$ cat config.mk
export PLATFORM = asap7
export DESIGN_NAME = multi_cycle_control_flat
export DESIGN_NICKNAME = d
export VERILOG_FILES = /design/src/rtl/multi_cycle_control_pkg.sv /design/src/rtl/multi_cycle_control_if.sv /design/src/rtl/multi_cycle_control_mem_wait_timer.sv /design/src/rtl/multi_cycle_control.sv /design/src/flat_wrapper.sv
export SDC_FILE = /design/constraint.sdc
export NUM_CORES = 1
export LEC_CHECK = 0
export ABC_AREA = 1
export BUFFER_PORTS_ARGS = -buffer_cell BUFx2_ASAP7_75t_R
export CORE_ASPECT_RATIO = 0.8
export CORE_UTILIZATION = 35
export CORNER = BC
export CTS_CLUSTER_SIZE = 30
export DETAILED_ROUTE_END_ITERATION = 7
export GPL_TIMING_DRIVEN = 0
export RECOVER_POWER = 100
export SYNTH_ARGS = -nofsm -noshare
export SYNTH_HDL_FRONTEND = slang
export SYNTH_SLANG_ARGS = --single-unit
export TNS_END_PERCENT = 1
$ cat constraint.sdc
# times in ps, capacitances in fF
create_clock -name clock -period 520 [get_ports clock]
set_clock_uncertainty 15 [all_clocks]
set_input_delay 26 -clock clock [delete_from_list [all_inputs] [get_ports clock]]
set_output_delay 26 -clock clock [all_outputs]
set_load 10 [all_outputs]
$ cat src/rtl/multi_cycle_control_pkg.sv
`default_nettype none
// ============================================================================
// Module   : multi_cycle_control_pkg
// Brief    : Shared state encoding and default constants for the controller.
// Revision : 1.0
// ============================================================================
package multi_cycle_control_pkg;

    typedef enum logic [2:0] {
        ST_IDLE      = 3'd0,
        ST_FETCH     = 3'd1,
        ST_DECODE    = 3'd2,
        ST_EXECUTE   = 3'd3,
        ST_MEM       = 3'd4,
        ST_WRITEBACK = 3'd5,
        ST_HALT      = 3'd6,
        ST_ERROR     = 3'd7
    } state_t;

    localparam int         c_op_w        = 3;
    localparam logic [7:0] c_imm_mask    = 8'b0001_0000;
    localparam logic [7:0] c_wb_mask     = 8'b0011_1111;
    localparam int         c_op_add      = 0;
    localparam int         c_op_mov      = 4;
    localparam int         c_ld_op       = 5;
    localparam int         c_st_op       = 6;
    localparam int         c_halt_op     = 7;
    localparam int         c_mem_timeout = 15;
    localparam int         c_cnt_w       = 16;

    // Counter must hold the value TIMEOUT itself; never narrower than one bit.
    function automatic int timer_width(input int timeout);
        return (timeout < 1) ? 1 : $clog2(timeout + 1);
    endfunction

endpackage : multi_cycle_control_pkg
`default_nettype wire

$ cat src/rtl/multi_cycle_control_if.sv
`default_nettype none
// ============================================================================
// Module   : multi_cycle_control_if
// Brief    : Fetch/decode, memory handshake and datapath control bundle.
// Revision : 1.0
// ============================================================================
interface multi_cycle_control_if #(
    parameter int OP_W  = 3,
    parameter int CNT_W = 16
);
    logic              start;
    logic [OP_W-1:0]   opcode;
    logic              memReady;
    logic [OP_W-1:0]   aluOp;
    logic              nextIns;
    logic              immediate;
    logic              regWrite;
    logic              memRead;
    logic              memWrite;
    logic              memToReg;
    logic              done;
    logic              error;
    logic [2:0]        state;
    logic [CNT_W-1:0]  retired;

    // Controller side
    modport master (
        input  start, opcode, memReady,
        output aluOp, nextIns, immediate, regWrite, memRead, memWrite,
               memToReg, done, error, state, retired
    );

    // Datapath / sequencing side
    modport slave (
        output start, opcode, memReady,
        input  aluOp, nextIns, immediate, regWrite, memRead, memWrite,
               memToReg, done, error, state, retired
    );
endinterface : multi_cycle_control_if
`default_nettype wire

$ cat src/rtl/multi_cycle_control_mem_wait_timer.sv
`default_nettype none
// ============================================================================
// Module   : multi_cycle_control_mem_wait_timer
// Brief    : Counts MEM cycles spent waiting for memReady; flags the limit.
// Revision : 1.0
// ============================================================================
module multi_cycle_control_mem_wait_timer
    import multi_cycle_control_pkg::*;
#(
    parameter int TIMEOUT = c_mem_timeout
) (
    input  logic clock,
    input  logic reset,
    input  logic clear,
    input  logic enable,
    output logic expired
);
    localparam int c_tw = timer_width(TIMEOUT);

    logic [c_tw-1:0] r_wait_cnt;

    always_ff @(posedge clock) begin
        if (reset || clear) begin
            r_wait_cnt <= '0;
        end else if (enable && !expired) begin
            r_wait_cnt <= r_wait_cnt + c_tw'(1);
        end
    end

    assign expired = (r_wait_cnt == c_tw'(TIMEOUT));

endmodule : multi_cycle_control_mem_wait_timer
`default_nettype wire

$ cat src/rtl/multi_cycle_control.sv
`default_nettype none
// ============================================================================
// Module   : multi_cycle_control
// Brief    : Multi-cycle instruction sequencer with memory timeout and
//            retired-instruction counter; Moore outputs only.
// Revision : 1.0
// ============================================================================
module multi_cycle_control
    import multi_cycle_control_pkg::*;
#(
    parameter int                  OP_W        = c_op_w,
    parameter logic [2**OP_W-1:0]  IMM_MASK    = (2**OP_W)'(c_imm_mask),
    parameter logic [2**OP_W-1:0]  WB_MASK     = (2**OP_W)'(c_wb_mask),
    parameter int                  LD_OP       = c_ld_op,
    parameter int                  ST_OP       = c_st_op,
    parameter int                  HALT_OP     = c_halt_op,
    parameter int                  MEM_TIMEOUT = c_mem_timeout,
    parameter int                  CNT_W       = c_cnt_w
) (
    input  logic                  clock,
    input  logic                  reset,
    multi_cycle_control_if.master bus
);
    localparam logic [OP_W-1:0] c_ld   = OP_W'(LD_OP);
    localparam logic [OP_W-1:0] c_st   = OP_W'(ST_OP);
    localparam logic [OP_W-1:0] c_halt = OP_W'(HALT_OP);

    state_t           r_state;
    state_t           w_next_state;
    logic [OP_W-1:0]  r_op_reg;
    logic [CNT_W-1:0] r_retired;

    logic w_is_ld;
    logic w_is_st;
    logic w_timer_clear;
    logic w_timer_enable;
    logic w_timer_expired;

    logic w_next_ins;
    logic w_immediate;
    logic w_reg_write;
    logic w_mem_read;
    logic w_mem_write;
    logic w_mem_to_reg;
    logic w_done;
    logic w_error;

    assign w_is_ld = (r_op_reg == c_ld);
    assign w_is_st = (r_op_reg == c_st);

    assign w_timer_clear  = (r_state == ST_EXECUTE);
    assign w_timer_enable = (r_state == ST_MEM) && !bus.memReady;

    multi_cycle_control_mem_wait_timer #(
        .TIMEOUT (MEM_TIMEOUT)
    ) u_mem_wait_timer (
        .clock   (clock),
        .reset   (reset),
        .clear   (w_timer_clear),
        .enable  (w_timer_enable),
        .expired (w_timer_expired)
    );

    always_ff @(posedge clock) begin
        if (reset) begin
            r_state   <= ST_IDLE;
            r_op_reg  <= '0;
            r_retired <= '0;
        end else begin
            r_state <= w_next_state;
            if (r_state == ST_DECODE) begin
                r_op_reg <= bus.opcode;
            end
            if (r_state == ST_WRITEBACK) begin
                r_retired <= r_retired + CNT_W'(1);
            end
        end
    end

    always_comb begin
        w_next_state = r_state;
        case (r_state)
            ST_IDLE:      if (bus.start) w_next_state = ST_FETCH;
            ST_FETCH:     w_next_state = ST_DECODE;
            ST_DECODE:    w_next_state = (bus.opcode == c_halt) ? ST_HALT : ST_EXECUTE;
            ST_EXECUTE:   w_next_state = (w_is_ld || w_is_st) ? ST_MEM : ST_WRITEBACK;
            // A completed handshake wins over an expiring timer in the same cycle.
            ST_MEM: begin
                if (bus.memReady) begin
                    w_next_state = ST_WRITEBACK;
                end else if (w_timer_expired) begin
                    w_next_state = ST_ERROR;
                end
            end
            ST_WRITEBACK: w_next_state = ST_FETCH;
            ST_HALT:      w_next_state = ST_HALT;
            ST_ERROR:     w_next_state = ST_ERROR;
            default:      w_next_state = ST_IDLE;
        endcase
    end

    always_comb begin
        w_next_ins   = 1'b0;
        w_immediate  = 1'b0;
        w_reg_write  = 1'b0;
        w_mem_read   = 1'b0;
        w_mem_write  = 1'b0;
        w_mem_to_reg = 1'b0;
        w_done       = 1'b0;
        w_error      = 1'b0;
        case (r_state)
            ST_FETCH:     w_next_ins  = 1'b1;
            ST_EXECUTE:   w_immediate = IMM_MASK[r_op_reg];
            ST_MEM: begin
                w_mem_read  = w_is_ld;
                w_mem_write = w_is_st;
            end
            // Stores never write the register file, whatever their mask bit says.
            ST_WRITEBACK: begin
                w_reg_write  = WB_MASK[r_op_reg] && !w_is_st;
                w_mem_to_reg = w_is_ld;
            end
            ST_HALT:      w_done  = 1'b1;
            ST_ERROR:     w_error = 1'b1;
            default:      ;
        endcase
    end

    assign bus.aluOp     = r_op_reg;
    assign bus.nextIns   = w_next_ins;
    assign bus.immediate = w_immediate;
    assign bus.regWrite  = w_reg_write;
    assign bus.memRead   = w_mem_read;
    assign bus.memWrite  = w_mem_write;
    assign bus.memToReg  = w_mem_to_reg;
    assign bus.done      = w_done;
    assign bus.error     = w_error;
    assign bus.state     = r_state;
    assign bus.retired   = r_retired;

endmodule : multi_cycle_control
`default_nettype wire

$ cat src/flat_wrapper.sv
// flat-port wrapper written by rule: the top's interface ports become plain ports
module multi_cycle_control_flat import multi_cycle_control_pkg::*;
#(
    parameter int                  OP_W        = c_op_w,
    parameter logic [2**OP_W-1:0]  IMM_MASK    = (2**OP_W)'(c_imm_mask),
    parameter logic [2**OP_W-1:0]  WB_MASK     = (2**OP_W)'(c_wb_mask),
    parameter int                  LD_OP       = c_ld_op,
    parameter int                  ST_OP       = c_st_op,
    parameter int                  HALT_OP     = c_halt_op,
    parameter int                  MEM_TIMEOUT = c_mem_timeout,
    parameter int                  CNT_W       = c_cnt_w
)
  (clock, reset, bus_start, bus_opcode, bus_memReady, bus_aluOp, bus_nextIns, bus_immediate, bus_regWrite, bus_memRead, bus_memWrite, bus_memToReg, bus_done, bus_error, bus_state, bus_retired);
  multi_cycle_control_if #(.OP_W(OP_W), .CNT_W(CNT_W)) bus_i ();
  input  logic clock;
  input  logic reset;
  input wire logic [$bits(bus_i.start)-1:0] bus_start;
  input wire logic [$bits(bus_i.opcode)-1:0] bus_opcode;
  input wire logic [$bits(bus_i.memReady)-1:0] bus_memReady;
  output wire logic [$bits(bus_i.aluOp)-1:0] bus_aluOp;
  output wire logic [$bits(bus_i.nextIns)-1:0] bus_nextIns;
  output wire logic [$bits(bus_i.immediate)-1:0] bus_immediate;
  output wire logic [$bits(bus_i.regWrite)-1:0] bus_regWrite;
  output wire logic [$bits(bus_i.memRead)-1:0] bus_memRead;
  output wire logic [$bits(bus_i.memWrite)-1:0] bus_memWrite;
  output wire logic [$bits(bus_i.memToReg)-1:0] bus_memToReg;
  output wire logic [$bits(bus_i.done)-1:0] bus_done;
  output wire logic [$bits(bus_i.error)-1:0] bus_error;
  output wire logic [$bits(bus_i.state)-1:0] bus_state;
  output wire logic [$bits(bus_i.retired)-1:0] bus_retired;
  assign bus_i.start = bus_start;
  assign bus_i.opcode = bus_opcode;
  assign bus_i.memReady = bus_memReady;
  assign bus_aluOp = bus_i.aluOp;
  assign bus_nextIns = bus_i.nextIns;
  assign bus_immediate = bus_i.immediate;
  assign bus_regWrite = bus_i.regWrite;
  assign bus_memRead = bus_i.memRead;
  assign bus_memWrite = bus_i.memWrite;
  assign bus_memToReg = bus_i.memToReg;
  assign bus_done = bus_i.done;
  assign bus_error = bus_i.error;
  assign bus_state = bus_i.state;
  assign bus_retired = bus_i.retired;
  multi_cycle_control #(.OP_W(OP_W), .IMM_MASK(IMM_MASK), .WB_MASK(WB_MASK), .LD_OP(LD_OP), .ST_OP(ST_OP), .HALT_OP(HALT_OP), .MEM_TIMEOUT(MEM_TIMEOUT), .CNT_W(CNT_W)) u_core (.clock(clock), .reset(reset), .bus(bus_i));
endmodule
==> impl_results.md, run 1 <==
- Static Leak: 16.5 nW
- Cell family with most CP delay: buffers and inverters
- Cell accounting for the most synthesized area: DFFHQNx1
- Comb power frac: 0.294
- Period Utilization, post-route: 0.487
- Avg Inst Size Synth: about 0.12 um^2
- Slew margin rel.: 0.836
- Slowest CP cell: OR3x1
- Mapped cell area: between 20 and 25 um^2
- TritonCTS Buffers: 3
- Util after Layout: 0.432
- Routed WL per cell: around 1.4 um
- Nets@finish: ~270
- All-Layer GR Usage: 0.0516
- Adder-cell share of the synthesized area: 0
- I/O pin count: 37
- Final instance area: 29.6 um^2
- # clock sinks: 28
- Grt ovf: 0
- Crit path DAT: ~210 ps
- Synth top area share: 0.328
- Initial Util: 0.364
- Worst EP required: 479 ps
- Net load switching power: ~0.064 mW
- Most frequent cells in the layout: BUFx2, NOR2x1, INVx1
- Max rail drop VDD: 1.37 mV
- Most common cell after layout, fill and taps aside: BUFx2
- Cell Area, Placed: between 20 and 30 um^2
- H-tree depth: 1
- Most used cell, CP: BUFx2
- Clock power share: 0.203
- Setup tns final: 0 ps
- Register area share after synthesis: 0.328
- Pre-antenna DRT Iters: 2
- Status: finished clean
- Pin count of the biggest net entering global routing: 17
- First-pass GRT wire length: 737 um
- DRC: 0
- Site Rows: 27
- Power per cell area: 5970 nW/um^2
- IO buf count: 36
- Ys Warns: 1
- Fin. max-slew vios: 0
- Worst path bufs/invs: 3
- Die Y: 9.55 um
- Crit path capture type: output pin
- Max-cap violations: 0
- Cell chain of the critical path: BUFx2, INVx1, OR3x1, NOR2x1, BUFx2
- Final setup viols: 0
- Share of layout cells above drive strength 1: 0.266
- Mapped Cells: 215
- Syn_nets: 222
- Vias post-DR: 1,767
- Post-CTS Resized: 0
- CTS tree: built
- FF+latch count, synth: 28
- CTS clk-pin slew, worst paths: 37 ps
- GP Congestion: ~0.52
- Vias in the first global route: approximately 1.7k
- Worst-skew pair later-pin latency: just under 40 ps
- Core area: 68.5 um^2
- Routed vias/inst: 5.57
- Internal power: ~0.11 mW
- Kind of critical path: reg -> out
- Combinational family with the most area after synthesis: simple AND/OR/NAND/NOR gates
- XOR/XNOR Fraction of Synth Area: 0
- Die area: ~110 um^2
- Max Root-Sink Buffers: 2
- Hold Crit Class: in -> reg
- Max incr delay on CP: ~43 ps
- Simple-gate share of the synthesized area: 0.385
- Seq pwr share: 0.504
- Synth-to-Final Area Change: 18.8%
- RSZ-0062 raised after global routing: no
- Minimum clock period after layout: ~250 ps
- Fin. Hold Viols: 0
- Total power: 0.177 mW
- Least-Margin Pin Slew: 52.6 ps
- Root buf cell: BUFx2
- CP Max Fanout: 9
- Antenna cells: 0
- Final WL: 444 um
- Net Sw Frac: 0.361
- Dpl hpwl: 352 um
- Die Wd: around 11 um
- Post-synthesis cell type count: 24
- Antenna Nets Post-Route: 0
- FMAX: 3950 MHz
- Initial DRC count: 18
- Hold slack: 0.765 ps
- Post-synthesis compound-gate area fraction: 0.182
- Area contributors post-synth: DFFHQNx1, NOR2x1, NAND2x1
- CP startpoint kind: register
[final cells by class]
type,instances,area (um^2)
clock inverter,1,0.0729
multi-input combinational,140,14.0
buffer,8,0.598
sequential,28,8.16
tap,54,1.57
timing repair buffer,44,3.21
clock buffer,3,0.219
fill,373,38.9
inverter,39,1.75
[synthesized netlist by cell type]
library cell / instances
AND2x2: 4
AND3x1: 11
AND5x1: 2
AO21x1: 6
AOI211x1: 4
AOI21x1: 14
BUFx2: 3
BUFx3: 2
BUFx6f: 3
DFFHQNx1: 28
INVx1: 36
INVx2: 1
INVx3: 1
INVx4: 1
NAND2x1: 29
NAND2x2: 2
NAND3x1: 1
NOR2x1: 37
NOR2x2: 3
NOR3x1: 4
OA21x2: 5
OAI21x1: 10
OR3x1: 5
OR4x1: 3
[logic make-up (layout without fill, tap and decap cells)]
kind of cell / count (synthesis) / in the layout
compound gates: 39 / 39
buf+inv: 47 / 95
flops: 28 / 28
simple gates: 101 / 101
[final timing paths]
kind / from / endpoint / slack [ps] / depth (start not counted)
setup reg to reg: u_core.bus.state[2] / u_core.bus.retired[11] / 291 / 8
hold / removal: bus_memReady / u_core.u_mem_wait_timer.r_wait_cnt[3] / 0.8 / 5
hold reg to reg: u_core.u_mem_wait_timer.r_wait_cnt[3] / u_core.u_mem_wait_timer.r_wait_cnt[3] / 26 / 1
setup / recovery: u_core.bus.state[1] / bus_memToReg / 267 / 5
[registers in the layout, summed over array words and instances (netlist names), named ones only]
name,count
u_core.u_mem_wait_timer.r_wait_cnt,4
u_core.bus.state,3
u_core.bus.aluOp,3
u_core.bus.retired,16
[layer usage]
layer	GRT usage	vias to the layer above	wire, um
M1	-	769	-
M2	0.126	913	210
M3	0.0877	58	186
M4	0.0148	27	20
M5	0.0245	0	27
M6	0	0	0
M7	0	-	0
[power groups by stage]
stage               Combinational, mW  Sequential [mW]  Clock, mW
global placement               0.0529           0.0924          0
finish                         0.0518           0.0889     0.0358
floorplan                      0.0446           0.0921          0
CTS                            0.0545           0.0892     0.0368
detailed placement             0.0529           0.0924          0
global route                   0.0539           0.0891     0.0384
[tightest hold or removal path: cells and delay by family]
family                 cells  cell delay (ps)
and+or+nand+nor            2               21
AOI/OAI and AO/OA          1                7
buffers and inverters      2               15
[per-stage QoR]
| step | std cells | worst slack [ps] |
|---|---|---|
| 5_1_grt | 317 | 258 |
| 3_5_place_dp | 305 | 322 |
| 6_report | 317 | 267 |
| 4_1_cts | 317 | 284 |
| 3_3_place_gp | 305 | 323 |
| 2_1_floorplan | 215 | 318 |
[timing repair]
item	CTS	global route
hold buffers	8	0
endpoints found under the hold margin	6	0
setup buffers	0	0
endpoints found under the setup margin	0	0
No activity file was read; power rests on OpenSTA's default activity.
==> run 2: changes to the inputs <==
==> constraint.sdc (replaced) <==
# times in ps, capacitances in fF
create_clock -name clock -period 215 [get_ports clock]
set_clock_uncertainty 15 [all_clocks]
set_input_delay 10.75 -clock clock [delete_from_list [all_inputs] [get_ports clock]]
set_output_delay 10.75 -clock clock [all_outputs]
set_load 10 [all_outputs]
==> run 2 against run 1 <==
Critical path depth increased by 1. Sequential share of layout area decreased by 1.1 points. Largest cell class unchanged. Critical endpoint is now bus_regWrite. Via count increased by 3.9%. Largest power group unchanged. Highest routed layer unchanged. Sequential power increased by 140%.
==> impl_results.md, run 2 (synthesized netlist as in run 1, its figures left out) <==
- M3 GRT Util: 0.0918
- Util after Layout: 0.451
- Static Leak: roughly 18 nW
- Period Utilization, post-route: 0.972
- Multi-input logic area: 14.1 um^2
- Core area: ~68 um^2
- RSZ-0062 raised after global routing: yes
- All-Layer GR Usage: 0.0532
- Vias in the first global route: 1,765
- Pre-antenna DRT Iters: 2
- Status: finished clean
- I/O pin count: 37
- Worst-skew pair later-pin latency: 40 ps
- FMAX: 4780 MHz
- Pin count of the biggest net entering global routing: 17
- Die area: ~110 um^2
- Launching point of the worst reg2reg path: u_core.bus.state[1]
- Max incr delay on CP: 43 ps
- CP startpoint kind: register
- Final WS setup: 5.94 ps
- Share of layout cells above drive strength 1: 0.310
- Comb power frac: 0.316
- Pre-CTS setup slack: 17.0 ps
- Most frequent cells in the layout: BUFx2, NOR2x1, INVx1
- Slowest CP cell: DFFHQNx1
- Max-cap violations: 0
- Routed WL per cell: 1.41 um
- Grt ovf: 0
- H-tree depth: 1
- TritonCTS Buffers: 3
- Root buf cell: BUFx2
- Crit path from: u_core.bus.state[0]
- WL M2: ~220 um
- Largest register FFs: 16
- DRC: 0
- Max Root-Sink Buffers: 2
- First-pass GRT wire length: 761 um
- Kind of critical path: reg -> out
- Hold slack: roughly 8.6 ps
- Synth-to-Final Area Change: 23.9%
- Antenna cells: 0
- Max rail drop VDD: 3.33 mV
- Net Sw Frac: 0.359
- Nets@finish: 282
- Power per cell area: roughly 14,000 nW/um^2
- GP Congestion: 0.517
- CTS clk-pin slew, worst paths: 37 ps
- Slew margin rel.: 0.842
- Final WL: 462 um
- Setup tns final: 0 ps
- GRT busiest layer: M2
- # clock sinks: 28
- Clock power share: 0.196
- Minimum clock period after layout: 209 ps
- Die Wd: approximately 11 um
- Final instance area: 30.9 um^2
- Most common cell after layout, fill and taps aside: BUFx2
- Filler Cell Count: 370
- Final setup viols: 0
- Routed vias/inst: 5.60
- Cell family with most CP delay: buffers and inverters
- CP Max Fanout: 8
- Storage element area: 8.16 um^2
- Crit path capture type: output pin
- CTS tree: built
- GRT M4 Usage: 0.0148
- Dpl hpwl: between 300 and 400 um
- M3 routed WL: 198 um
- M4 wire length: 20 um
- Fin. Hold Viols: 0
- Hold Crit Class: in -> reg
- Internal power: 0.283 mW
- Worst EP required: 189 ps
- Cell chain of the critical path: BUFx6f, INVx3, AND3x1, BUFx6f, AND3x1, BUFx4f
- Site Rows: 27
- Die Y: 9.55 um
- Placed Cells: 305
- Post-route insts no fill: 328
- Fin. max-slew vios: 0
- Initial DRC count: 10
- Least-Margin Pin Slew: between 50 and 60 ps
- Antenna Nets Post-Route: 0
- Initial Util: 0.364
- Total power: 0.441 mW
- Seq pwr share: 0.488
- Net load switching power: 0.158 mW
- Hold Path Origin: bus_memReady
- Crit path DAT: 183 ps
- IO buf count: 36
- Vias post-DR: 1,836
- M2 Resource Use GR: 0.128
- Worst path bufs/invs: 4
- Cell Area, Placed: 29.1 um^2
## run 2: changes by cell type in the layout (fill, tap and decap cells not counted), sizes merged
| cell | before | now |
|---|---|---|
| BUF | 55 | 66 |
## run 2: worst paths after layout
path                                                               to  slack (ps)  cells past startpoint
worst max-delay path                                     bus_regWrite           6                      6
worst min-delay path            u_core.u_mem_wait_timer.r_wait_cnt[3]           9                      7
worst max register to register                               register           9                      9
worst min register to register  u_core.u_mem_wait_timer.r_wait_cnt[3]          26                      1
## run 2: final cells by class
class | instances | area share
clock inverter | 1 | 0.00236
tap | 54 | 0.0510
timing repair buffer | 55 | 0.132
multi-input combinational | 140 | 0.458
sequential | 28 | 0.264
buffer | 8 | 0.0269
clock buffer | 3 | 0.00708
inverter | 39 | 0.0581
## run 2: what timing repair did
| action | in CTS | in global routing |
|---|---|---|
| setup buffers | 1 | 0 |
| setup endpoints to repair | 4 | 4 |
| endpoints found under the hold margin | 16 | 0 |
| gates resized for setup | 1 | 3 |
| hold buffers | 18 | 0 |
## run 2: power groups by stage
stage                     clock (mW)  combinational [mW]  sequential, mW
after floorplan                    0               0.108           0.223
after global placement             0               0.128           0.223
after detailed placement           0               0.128           0.223
after CTS                     0.0889               0.139           0.215
after global routing          0.0929               0.145           0.216
final                         0.0866               0.139           0.216
## run 2: per-layer routing
metal | vias to the layer above | share of wire
M1 | 791 | -
M3 | 65 | 0.43
M6 | 0 | 0
M2 | 953 | 0.47
M7 | - | 0
M5 | 0 | 0.061
M4 | 27 | 0.043
## run 2: worst min-delay path: stages
cell and delay [ps]:
BUFx2 10, BUFx2 11, BUFx2 12, INVx1 5
AND3x1 13, NAND2x1 8, AOI21x1 7
==> run 3: changes to the inputs <==
--- a/config.mk
+++ b/config.mk
@@ -14,6 +14,7 @@
 export DETAILED_ROUTE_END_ITERATION = 7
 export GPL_TIMING_DRIVEN = 0
 export RECOVER_POWER = 100
+export SETUP_SLACK_MARGIN = 50.0
 export SYNTH_ARGS = -nofsm -noshare
 export SYNTH_HDL_FRONTEND = slang
 export SYNTH_SLANG_ARGS = --single-unit
==> run 3 against run 2 <==
Largest power group unchanged. Largest cell class unchanged. Clock-buffer cell count rose by 1. Sequential share of layout area decreased by 0.32 points. Sequential cell count is the same. Non-clock buffer count grew 5. Highest routed layer unchanged. Maximum frequency rose by 3.1%. Critical path depth unchanged. Worst hold slack better by 0.80 ps.
==> impl_results.md, run 3 (synthesized netlist as in run 1, its figures left out) <==
- Max rail drop VDD: about 3.7 mV
- Antenna cells: 0
- Nets@finish: 287
- Reg2Reg Setup Slack: about 14 ps
- Routed vias/inst: 5.64
- # clock sinks: 28
- Least-Margin Pin Slew: around 47 ps
- DRC: 0
- Launching point of the worst reg2reg path: u_core.bus.retired[0]
- Fin. max-slew vios: 0
- Crit path from: u_core.bus.state[0]
- Static Leak: 18.4 nW
- Fin. Hold Viols: 0
- CP Max Fanout: 4
- Hold Path Origin: bus_opcode[0]
- Worst EP required: 189 ps
- Die area: 109 um^2
- CTS tree: built
- All-Layer GR Usage: 0.0542
- I/O pin count: 37
- Core area: 68.5 um^2
- Crit path capture type: output pin
- Pin count of the biggest net entering global routing: 16
- H-tree depth: 1
- Hold Crit Class: in -> reg
- Max Root-Sink Buffers: 2
- Die Y: 9.55 um
- Power per cell area: 14,300 nW/um^2
- First-pass GRT wire length: between 700 and 800 um
- Final setup viols: 0
- CP startpoint kind: register
- Worst-skew pair later-pin latency: slightly below 40 ps
- Grt ovf: 0
- Capture point of the worst reg-to-reg path: u_core.bus.retired[12]
- Minimum clock period after layout: between 200 and 250 ps
- Max-cap violations: 0
- Pre-antenna DRT Iters: 3
- CTS clk-pin slew, worst paths: between 30 and 40 ps
- Site Rows: 27
- Initial DRC count: 24
- FMAX: about 4900 MHz
- Most common cell after layout, fill and taps aside: BUFx2
- Dpl hpwl: 355 um
- R2R cell count: 8
- Final WL: around 470 um
- Vias in the first global route: 1,781
- Worst Setup EP: bus_regWrite
- Root buf cell: BUFx2
- Setup tns final: 0 ps
- Period Utilization, post-route: 0.944
- TritonCTS Buffers: 3
- Kind of critical path: reg -> out
- Largest register FFs: 16
- Antenna Nets Post-Route: 0
- RSZ-0062 raised after global routing: yes
- Slew margin rel.: 0.852
- Hold slack: 9.37 ps
- GP Congestion: 0.516
- Initial Util: 0.364
- Most frequent cells in the layout: BUFx2, NOR2x1, INVx1
- Crit path DAT: ~180 ps
- Share of layout cells above drive strength 1: 0.330
- Synth-to-Final Area Change: 25.5%
- IO buf count: 36
- Vias post-DR: 1,878
- Die Wd: about 11 um
- Util after Layout: 0.456
- Filler Cell Count: 400
- Routed WL per cell: 1.41 um
- Status: finished clean
## run 3: cell types whose count changed in the layout (fill, tap and decap cells not counted)
cell,previous run,this run
BUFx2,58,62
NOR2x1,37,39
INVx2,1,2
NAND2x1,29,27
INVx1,36,34
NOR2x2,3,1
BUFx6f,3,2
NAND2x2,2,4
BUFx3,4,7
## run 3: where the power goes
part / switching [mW] / total [mW] / internal (mW)
logic: 0.0887 / 0.142 / 0.0533
clock network: 0.0603 / 0.0907 / 0.0304
registers: 0.00580 / 0.215 / 0.209
## run 3: layout make-up
type	count	area, um^2	area share
clock buffer	4	0.335	0.0107
buffer	8	0.685	0.0219
inverter	39	1.84	0.0588
multi-input combinational	140	14.1	0.452
timing repair buffer	60	4.52	0.145
sequential	28	8.16	0.261
tap	54	1.57	0.0504
## run 3: worst min path at each step
stage / endpoint / slack [ps] / cells past startpoint
after floorplan: u_core.bus.aluOp[0] / 0.6 / 2
after global routing: u_core.bus.aluOp[0] / 9 / 6
after global placement: u_core.bus.aluOp[0] / 16 / 3
final: u_core.bus.aluOp[0] / 9 / 6
after detailed placement: u_core.bus.aluOp[0] / 16 / 3
after CTS: u_core.bus.aluOp[0] / 8 / 6
## run 3: metrics by stage
| stage | total power [mW] | setup WS, ps | std cells | instance area [um^2] |
|---|---|---|---|---|
| 3_3_place_gp | 0.352 | 19.4 | 305 | 29.3 |
| 3_5_place_dp | 0.351 | 19.2 | 305 | 29.3 |
| 2_1_floorplan | 0.331 | 28.1 | 215 | 25.1 |
| 5_1_grt | 0.461 | 4.75 | 333 | 31.3 |
| 4_1_cts | 0.458 | 14.3 | 333 | 31.7 |
| 6_report | 0.448 | 12.1 | 333 | 31.3 |
## run 3: timing repair
item	CTS	global route
endpoints found under the setup margin	34	45
gates resized for setup	5	1
hold buffers	15	0
setup buffers	9	0
pin swaps	2	0
hold endpoints to repair	16	0
## run 3: routing by layer
layer | wire length [um] | track usage | vias up
M7 | 0 | 0 | -
M6 | 0 | 0 | 0
M5 | 27 | 0.0249 | 0
M4 | 25 | 0.0112 | 31
M3 | 208 | 0.0992 | 79
M2 | 209 | 0.130 | 967
M1 | - | - | 801
## run 3: critical path: stages, from the launching register on
cell and delay (ps):
DFFHQNx1 39, BUFx2 19, INVx3 6, AND3x1 16, BUFx2 19, AND3x1 22, BUFx6f 17
